$ cat config.mk
export PLATFORM = asap7
export DESIGN_NAME = bus_arbiter
export DESIGN_NICKNAME = d
export VERILOG_FILES = /design/src/rtl/bus_arbiter_pkg.sv /design/src/rtl/bus_arbiter.sv
export SDC_FILE = /design/constraint.sdc
export NUM_CORES = 1
export LEC_CHECK = 0
export BUFFER_PORTS_ARGS = -buffer_cell BUFx4_ASAP7_75t_R
export CAP_MARGIN = 5
export CORE_MARGIN = 1.5
export CORE_UTILIZATION = 35
export CORNER = WC
export CTS_CLUSTER_SIZE = 25
export DETAILED_ROUTE_END_ITERATION = 10
export PLACE_DENSITY = 0.89
export SLEW_MARGIN = 20
export SYNTH_ARGS = -nofsm -noshare
export SYNTH_HDL_FRONTEND = slang
export SYNTH_SLANG_ARGS = --single-unit
$ cat constraint.sdc
# times in ps, capacitances in fF
create_clock -name clk_i -period 666 [get_ports clk_i]
set_clock_uncertainty 10 [all_clocks]
set_input_delay 66.6 -clock clk_i [delete_from_list [all_inputs] [get_ports clk_i]]
set_output_delay 66.6 -clock clk_i [all_outputs]
set_load 1 [all_outputs]
$ cat src/rtl/bus_arbiter_pkg.sv
// Shared definitions for the two-master memory bus arbiter.
// Holds the arbiter state encoding, master index constants and the
// transaction length constants also used by the CPU bus interface.
package bus_arbiter_pkg;

    // Arbiter phases: idle/arbitrate, request handshake, write beats, read beats.
    typedef enum logic [1:0] {
        IDLE  = 2'd0,
        REQ   = 2'd1,
        WDATA = 2'd2,
        RDATA = 2'd3
    } arb_state_t;

    // Master indices as seen on the grant vector.
    localparam logic M_CPU = 1'b0;
    localparam logic M_DMA = 1'b1;

    // Transaction lengths in beats, shared with the CPU bus interface.
    localparam logic [2:0] LEN_SINGLE = 3'd1;
    localparam logic [2:0] LEN_LINE   = 3'd4;

    // A zero length field still moves one beat.
    function automatic logic [2:0] beats_of(input logic [2:0] len);
        return (len == 3'd0) ? LEN_SINGLE : len;
    endfunction

endpackage

$ cat src/rtl/bus_arbiter.sv
// Round-robin arbiter sharing one downstream memory bus between the CPU (m0) and DMA/video (m1) masters.
// Latency: one arbitration cycle before s_req_valid; request and data beats then pass through combinationally.
// Backpressure: the loser's request is held off with ready=0; the winner keeps the bus until its last beat.
module bus_arbiter
    import bus_arbiter_pkg::*;
#(
    parameter int FIRST_GNT = 0
) (
    input  logic        clk_i,
    input  logic        rst_i,

    input  logic        m0_req_valid,
    output logic        m0_req_ready,
    input  logic [2:0]  m0_req_len,
    input  logic [3:0]  m0_req_mask,
    input  logic [31:0] m0_req_addr,
    input  logic        m0_req_we,
    input  logic        m0_write_valid,
    input  logic [31:0] m0_write_data,
    output logic        m0_read_valid,
    output logic [31:0] m0_read_data,
    input  logic        m0_read_ack,

    input  logic        m1_req_valid,
    output logic        m1_req_ready,
    input  logic [2:0]  m1_req_len,
    input  logic [3:0]  m1_req_mask,
    input  logic [31:0] m1_req_addr,
    input  logic        m1_req_we,
    input  logic        m1_write_valid,
    input  logic [31:0] m1_write_data,
    output logic        m1_read_valid,
    output logic [31:0] m1_read_data,
    input  logic        m1_read_ack,

    output logic        s_req_valid,
    input  logic        s_req_ready,
    output logic [2:0]  s_req_len,
    output logic [3:0]  s_req_mask,
    output logic [31:0] s_req_addr,
    output logic        s_req_we,
    output logic        s_write_valid,
    output logic [31:0] s_write_data,
    input  logic        s_read_valid,
    input  logic [31:0] s_read_data,
    output logic        s_read_ack,

    output logic [1:0]  gnt,
    output logic        proto_err
);

    // After reset the "previous winner" is the other master, so FIRST_GNT wins the first contest.
    localparam logic FIRST_IDX = (FIRST_GNT != 0) ? M_DMA : M_CPU;

    arb_state_t  state_q, state_d;
    logic [1:0]  gnt_q, gnt_d;
    logic [2:0]  cnt_q, cnt_d;
    logic        last_gnt_q, last_gnt_d;
    logic        we_q, we_d;
    logic        proto_err_q, proto_err_d;

    // Fields of whichever master currently holds the grant (all zero when idle).
    logic        sel_req_valid;
    logic [2:0]  sel_req_len;
    logic [3:0]  sel_req_mask;
    logic [31:0] sel_req_addr;
    logic        sel_req_we;
    logic        sel_write_valid;
    logic [31:0] sel_write_data;
    logic        sel_read_ack;

    logic        wr_phase;
    logic        rd_phase;
    logic        wr_fwd;
    logic        ack_fwd;
    logic        viol;

    // Returns the index of the master to grant; a contested pick alternates away from the last winner.
    function automatic logic rr_pick(input logic v0, input logic v1, input logic last);
        logic pick;
        if (v0 && v1) begin
            pick = ~last;
        end else begin
            pick = (v1 && !v0) ? M_DMA : M_CPU;
        end
        return pick;
    endfunction

    // State register: arbiter phase, grant, beat counter, round-robin history and sticky error.
    always_ff @(posedge clk_i or posedge rst_i) begin
        if (rst_i) begin
            state_q     <= IDLE;
            gnt_q       <= 2'b00;
            cnt_q       <= 3'd0;
            last_gnt_q  <= ~FIRST_IDX;
            we_q        <= 1'b0;
            proto_err_q <= 1'b0;
        end else begin
            state_q     <= state_d;
            gnt_q       <= gnt_d;
            cnt_q       <= cnt_d;
            last_gnt_q  <= last_gnt_d;
            we_q        <= we_d;
            proto_err_q <= proto_err_d;
        end
    end

    // Next-state logic: arbitrate in IDLE, load the beat count on handshake, count beats down to release.
    always_comb begin
        state_d     = state_q;
        gnt_d       = gnt_q;
        cnt_d       = cnt_q;
        last_gnt_d  = last_gnt_q;
        we_d        = we_q;
        proto_err_d = proto_err_q | viol;

        case (state_q)
            IDLE: begin
                if (m0_req_valid || m1_req_valid) begin
                    gnt_d   = (rr_pick(m0_req_valid, m1_req_valid, last_gnt_q) == M_DMA) ? 2'b10 : 2'b01;
                    state_d = REQ;
                end
            end
            REQ: begin
                if (s_req_valid && s_req_ready) begin
                    cnt_d   = beats_of(sel_req_len);
                    we_d    = sel_req_we;
                    state_d = sel_req_we ? WDATA : RDATA;
                end
            end
            WDATA, RDATA: begin
                // A beat is a forwarded write strobe or a forwarded read ack, depending on the phase.
                if (wr_fwd || ack_fwd) begin
                    if (cnt_q != 3'd0) begin
                        cnt_d = cnt_q - 3'd1;
                    end
                    if (cnt_q == 3'd1) begin
                        state_d    = IDLE;
                        last_gnt_d = gnt_q[1];
                        gnt_d      = 2'b00;
                    end
                end
            end
            default: begin
                state_d = IDLE;
                gnt_d   = 2'b00;
            end
        endcase
    end

    // Output logic: mux the granted master onto the downstream bus and police stray strobes.
    always_comb begin
        sel_req_valid   = 1'b0;
        sel_req_len     = 3'd0;
        sel_req_mask    = 4'd0;
        sel_req_addr    = 32'd0;
        sel_req_we      = 1'b0;
        sel_write_valid = 1'b0;
        sel_write_data  = 32'd0;
        sel_read_ack    = 1'b0;

        case (gnt_q)
            2'b01: begin
                sel_req_valid   = m0_req_valid;
                sel_req_len     = m0_req_len;
                sel_req_mask    = m0_req_mask;
                sel_req_addr    = m0_req_addr;
                sel_req_we      = m0_req_we;
                sel_write_valid = m0_write_valid;
                sel_write_data  = m0_write_data;
                sel_read_ack    = m0_read_ack;
            end
            2'b10: begin
                sel_req_valid   = m1_req_valid;
                sel_req_len     = m1_req_len;
                sel_req_mask    = m1_req_mask;
                sel_req_addr    = m1_req_addr;
                sel_req_we      = m1_req_we;
                sel_write_valid = m1_write_valid;
                sel_write_data  = m1_write_data;
                sel_read_ack    = m1_read_ack;
            end
            default: begin
            end
        endcase

        wr_phase = (state_q == WDATA) && we_q;
        rd_phase = (state_q == RDATA) && !we_q;

        // Only strobes from the granted master in the matching phase reach the slave.
        wr_fwd  = wr_phase && sel_write_valid;
        ack_fwd = rd_phase && sel_read_ack;

        // Any strobe from a master without the grant, or in the wrong phase, is an error and is dropped.
        viol = (m0_write_valid && !gnt_q[0]) || (m1_write_valid && !gnt_q[1]) ||
               (m0_read_ack    && !gnt_q[0]) || (m1_read_ack    && !gnt_q[1]) ||
               (sel_write_valid && !wr_phase) || (sel_read_ack && !rd_phase);

        s_req_valid   = (state_q == REQ) && sel_req_valid;
        s_req_len     = sel_req_len;
        s_req_mask    = sel_req_mask;
        s_req_addr    = sel_req_addr;
        s_req_we      = sel_req_we;
        m0_req_ready  = (state_q == REQ) && gnt_q[0] && s_req_ready;
        m1_req_ready  = (state_q == REQ) && gnt_q[1] && s_req_ready;

        s_write_valid = wr_fwd;
        s_write_data  = sel_write_data;

        m0_read_valid = rd_phase && gnt_q[0] && s_read_valid;
        m1_read_valid = rd_phase && gnt_q[1] && s_read_valid;
        // Read data is broadcast; it is forced low while reset is held so every output reads zero.
        m0_read_data  = rst_i ? 32'd0 : s_read_data;
        m1_read_data  = rst_i ? 32'd0 : s_read_data;
        s_read_ack    = ack_fwd;

        gnt           = gnt_q;
        proto_err     = proto_err_q;
    end

endmodule

==> impl_summary.md <==
Timing
Setup violations remaining at the end of the flow were counted as 0. The final count of hold timing violations came to 0. The share of the clock period used by the worst path is 88.4%.

Timing would allow up to 1700 MHz. The transition time at the pin with the least slew margin is 196 ps. The minimum period implied by the final worst setup slack is 589 ps. The worst hold slack across all endpoints is 51.0 ps. The post-route setup TNS is 0 ps.

Setup repair after global routing left no endpoint under its margin. The final-report max-slew violation count was 0. The headroom to the max-slew limit is 38.7%.

Power
Of the total power, combinational logic draws 84.9%. The share of total power dissipated in the clock network is 4.1%. Internal power comes to 189 µW. The largest voltage drop on the vdd net is 1.67 mV. The power spent charging and discharging nets is 119 µW. The part of the power in registers is 11.0%.

The share of total power consumed by net switching is 38.5%. The power density over cell area is 5060 mW/mm². The static power due to leakage is 0.943 µW.

Global routing
The total global-route track usage is 13.4%. The overall overflow remaining after global route is 0. Entering global routing, the biggest net connects 43 pins. The first global-routing pass estimated 2400 µm of wire. The via count of the first global-routing pass was 3929.

Floorplanning
For this configuration, the core starts out at a cell density of 36.6%. The placeable core region is 77.4 µm². The overall die height is 12.0 µm. The die footprint is 144 µm². 332 I/O pins were placed.

The die is 12.0 µm wide. The row count is 32.

Clock network
The number of gates resized after cts is 0. The number of hold buffers added after CTS was 0. TritonCTS built the clock tree.

The CTS buffer count is 3. The clock passes through at most 2 buffers. The tree is rooted in a BUFx2_ASAP7_75t_R. The post-CTS repair timing setup buffer count is 0.

The clock net in this run drives a total of 10 sinks. The clock latency at the later pin of the worst-skew pair is 60 ps. The register clock-pin slew on the reported worst setup and hold paths is 34 ps.

In this run the number of H-tree levels came out at 1.

Drt
The number of violations reported at the end of detailed-routing iteration 0 is 73. Before antenna repair, the detailed router went through 4 iterations. For this block, wires on M2 add up to 413 µm.

The vias after detailed routing is 4031. The average vias per placed instance is 6.57. The M3 routed wirelength is 657 µm. The mean routed wirelength per cell is 2.74 µm. Summed over all nets, wire length on M4 after detailed routing comes to 396 µm. In the routed design, unresolved DRC markers number 0.

The routed design has 1680 µm of wire. The number of antenna-violating nets in the routed design is 0.

Synth
The cell count after synthesis is 259. The proportion of synthesized chip area in sequential cells is 13.4%. The total standard cell area after synthesis is 28.3 µm². The average footprint of a synthesized cell is 0.109 µm².

The register bit count reported by yosys is 10. The count of different cell masters after synthesis is 27. The count of yosys warnings during synthesis is 1.

Place
Detailed placement ended at an HPWL of 1560 µm. Routability-driven placement finished with a final weighted congestion of 0.710. During placement, the flow inserted port buffers numbering 331.

Setup path
The type of element capturing the critical path is an output port. The kind of start point of the critical path is a flop. The number of buffers and inverters on the critical path is 3. The largest fanout of any net on the critical path is 39.

The data arrival time of the worst path is 512 ps. Walking the worst path, the cells encountered are INVx4 -> AND2x2 -> BUFx5 -> AO22x1 -> BUFx4. The worst setup path is of the flop to output port kind.

The slowest library cell on the worst path is DFFASRHQNx1_ASAP7_75t_R. The kind of cell with the highest combined delay along the critical path is buffers and inverters. For the worst setup path, the data required time is 589 ps. The delay of the slowest cell on the worst path is 134 ps.

Layout
The fraction of final layout cells sized beyond drive strength 1 is 70.0%. The layout overhead on the synthesized area is 115%. The number of nets in the final layout is 737. Counting the fill cells in the layout gives 411. The total inserted antenna cells is 0.

Run
The number of maximum-capacitance violations is 0.

Status
The flow ran to the end, and the final reports show no timing, DRC or antenna violations.

Worst hold path
The worst hold path belongs to the class input pin to asynchronous set/reset pin.
==> per-layer routing <==
metal  track usage, %  up-vias
M4               15.9      169
M3               22.9      482
M1                  -     1499
M5               9.61        4
M6              0.344        2
M2               18.7     1875
M7                  0        -
==> kinds of logic (layout without fill, tap and decap cells) <==
group | Yosys count | after routing | share of synthesized area [%]
AND/OR/NAND/NOR | 69 | 69 | 22.0
AO/OA/AOI/OAI | 105 | 105 | 46.5
flip-flops | 10 | 10 | 13.4
buffers and inverters | 73 | 355 | 17.4
other | 1 | 10 | 0.154
XOR/XNOR | 1 | 1 | 0.566
==> stage by stage <==
step | area, µm² | utilization [%] | power (µW) | cells | setup slack (ps)
after floorplan | 28.7 | - | 171 | 268 | 260
after global placement | 60.6 | 78.2 | 295 | 610 | 163
after detailed placement | 60.6 | 78.2 | 297 | 610 | 160
after CTS | 61.0 | 78.7 | 310 | 614 | 87.0
after global routing | 61.0 | 78.7 | 320 | 614 | 61.1
final | 61.0 | 78.7 | 308 | 614 | 77.2
==> sequential cells by signal, summed over array words and instances (netlist names) <==
register and cells:
cnt_q 3, gnt 2, proto_err 1, state_q 2, we_q 1, last_gnt_q 1
==> synthesized netlist by cell type <==
| library cell | n | share of area (%) |
|---|---|---|
| AND2x2_ASAP7_75t_R | 37 | 11 |
| AND3x1_ASAP7_75t_R | 6 | 1.9 |
| AND4x1_ASAP7_75t_R | 4 | 1.4 |
| AO21x1_ASAP7_75t_R | 12 | 3.7 |
| AO22x1_ASAP7_75t_R | 72 | 33 |
| AO31x2_ASAP7_75t_R | 1 | 0.82 |
| AO32x1_ASAP7_75t_R | 4 | 1.6 |
| AOI211x1_ASAP7_75t_R | 1 | 0.62 |
| AOI21x1_ASAP7_75t_R | 7 | 2.9 |
| AOI221x1_ASAP7_75t_R | 1 | 0.72 |
| BUFx2_ASAP7_75t_R | 54 | 14 |
| BUFx3_ASAP7_75t_R | 2 | 0.62 |
| DFFASRHQNx1_ASAP7_75t_R | 10 | 13 |
| INVx1_ASAP7_75t_R | 15 | 2.3 |
| INVx3_ASAP7_75t_R | 1 | 0.26 |
| INVx4_ASAP7_75t_R | 1 | 0.31 |
| NAND2x1_ASAP7_75t_R | 3 | 0.93 |
| NAND3x1_ASAP7_75t_R | 1 | 0.57 |
| NOR2x1_ASAP7_75t_R | 2 | 0.62 |
| OA211x2_ASAP7_75t_R | 1 | 0.41 |
| OA21x2_ASAP7_75t_R | 3 | 1.1 |
| OAI21x1_ASAP7_75t_R | 3 | 1.2 |
| OR2x2_ASAP7_75t_R | 1 | 0.31 |
| OR3x1_ASAP7_75t_R | 10 | 3.1 |
| OR4x1_ASAP7_75t_R | 5 | 1.8 |
| TIEHIx1_ASAP7_75t_R | 1 | 0.15 |
| XNOR2x2_ASAP7_75t_R | 1 | 0.57 |
==> final cells by class <==
class                   count  area, µm²  share of cell area (%)
inverters                  17      0.831                    1.36
multi-input cells         175       19.6                    32.1
clock buffers               4      0.394                   0.646
repair buffers            334       34.1                    55.9
flip-flops and latches     10       3.79                    6.22
tie cells                  10      0.437                   0.717
well taps                  64       1.87                    3.06
==> worst paths after layout <==
path / startpoint / to / slack (ps) / depth (start not counted)
max in group asynchronous: rst_i / last_gnt_q$_DFFE_PP1P_ / 501 / 2
min in group clk_i: m1_req_len[0] / cnt_q[0]$_DFFE_PP0P_ / 70 / 4
hold / removal: rst_i / gnt[0]$_DFFE_PP0P_ / 51 / 2
setup reg to reg: gnt[0]$_DFFE_PP0P_ / cnt_q[2]$_DFFE_PP0P_ / 222 / 5
hold reg to reg: last_gnt_q$_DFFE_PP1P_ / last_gnt_q$_DFFE_PP1P_ / 82 / 1
setup / recovery: gnt[1]$_DFFE_PP0P_ / s_write_data[0] / 77 / 5
==> power by group through the flow <==
stage	Clock, µW	Sequential, µW	Combinational, µW
after floorplan	0	31.3	140
after global placement	0	33.9	261
after detailed placement	0	34.1	263
after CTS	12.5	33.7	264
after global routing	12.9	34.7	273
final	12.6	33.9	262
==> worst register-to-register path, stage delays in order, from the launching register on <==
cell,delay [ps]
DFFASRHQNx1_ASAP7_75t_R,123
INVx3_ASAP7_75t_R,41
AND2x2_ASAP7_75t_R,95
AO22x1_ASAP7_75t_R,79
AO21x1_ASAP7_75t_R,35
OA21x2_ASAP7_75t_R,30
==> placed cells by master (no fill, tap or decap), types with 2 or more instances in the layout <==
master                   count
AND4x1_ASAP7_75t_R           4
OA21x2_ASAP7_75t_R           3
OR4x1_ASAP7_75t_R            5
OAI21x1_ASAP7_75t_R          3
BUFx4_ASAP7_75t_R          331
AO32x1_ASAP7_75t_R           4
AO22x1_ASAP7_75t_R          72
AND3x1_ASAP7_75t_R           6
DFFASRHQNx1_ASAP7_75t_R     10
OR3x1_ASAP7_75t_R           10
BUFx2_ASAP7_75t_R            4
TIEHIx1_ASAP7_75t_R         10
BUFx5_ASAP7_75t_R            2
AND2x2_ASAP7_75t_R          37
AOI21x1_ASAP7_75t_R          7
AO21x1_ASAP7_75t_R          12
NOR2x1_ASAP7_75t_R           2
INVx1_ASAP7_75t_R           14
NAND2x1_ASAP7_75t_R          3
(Power assumes the default switching activity.)
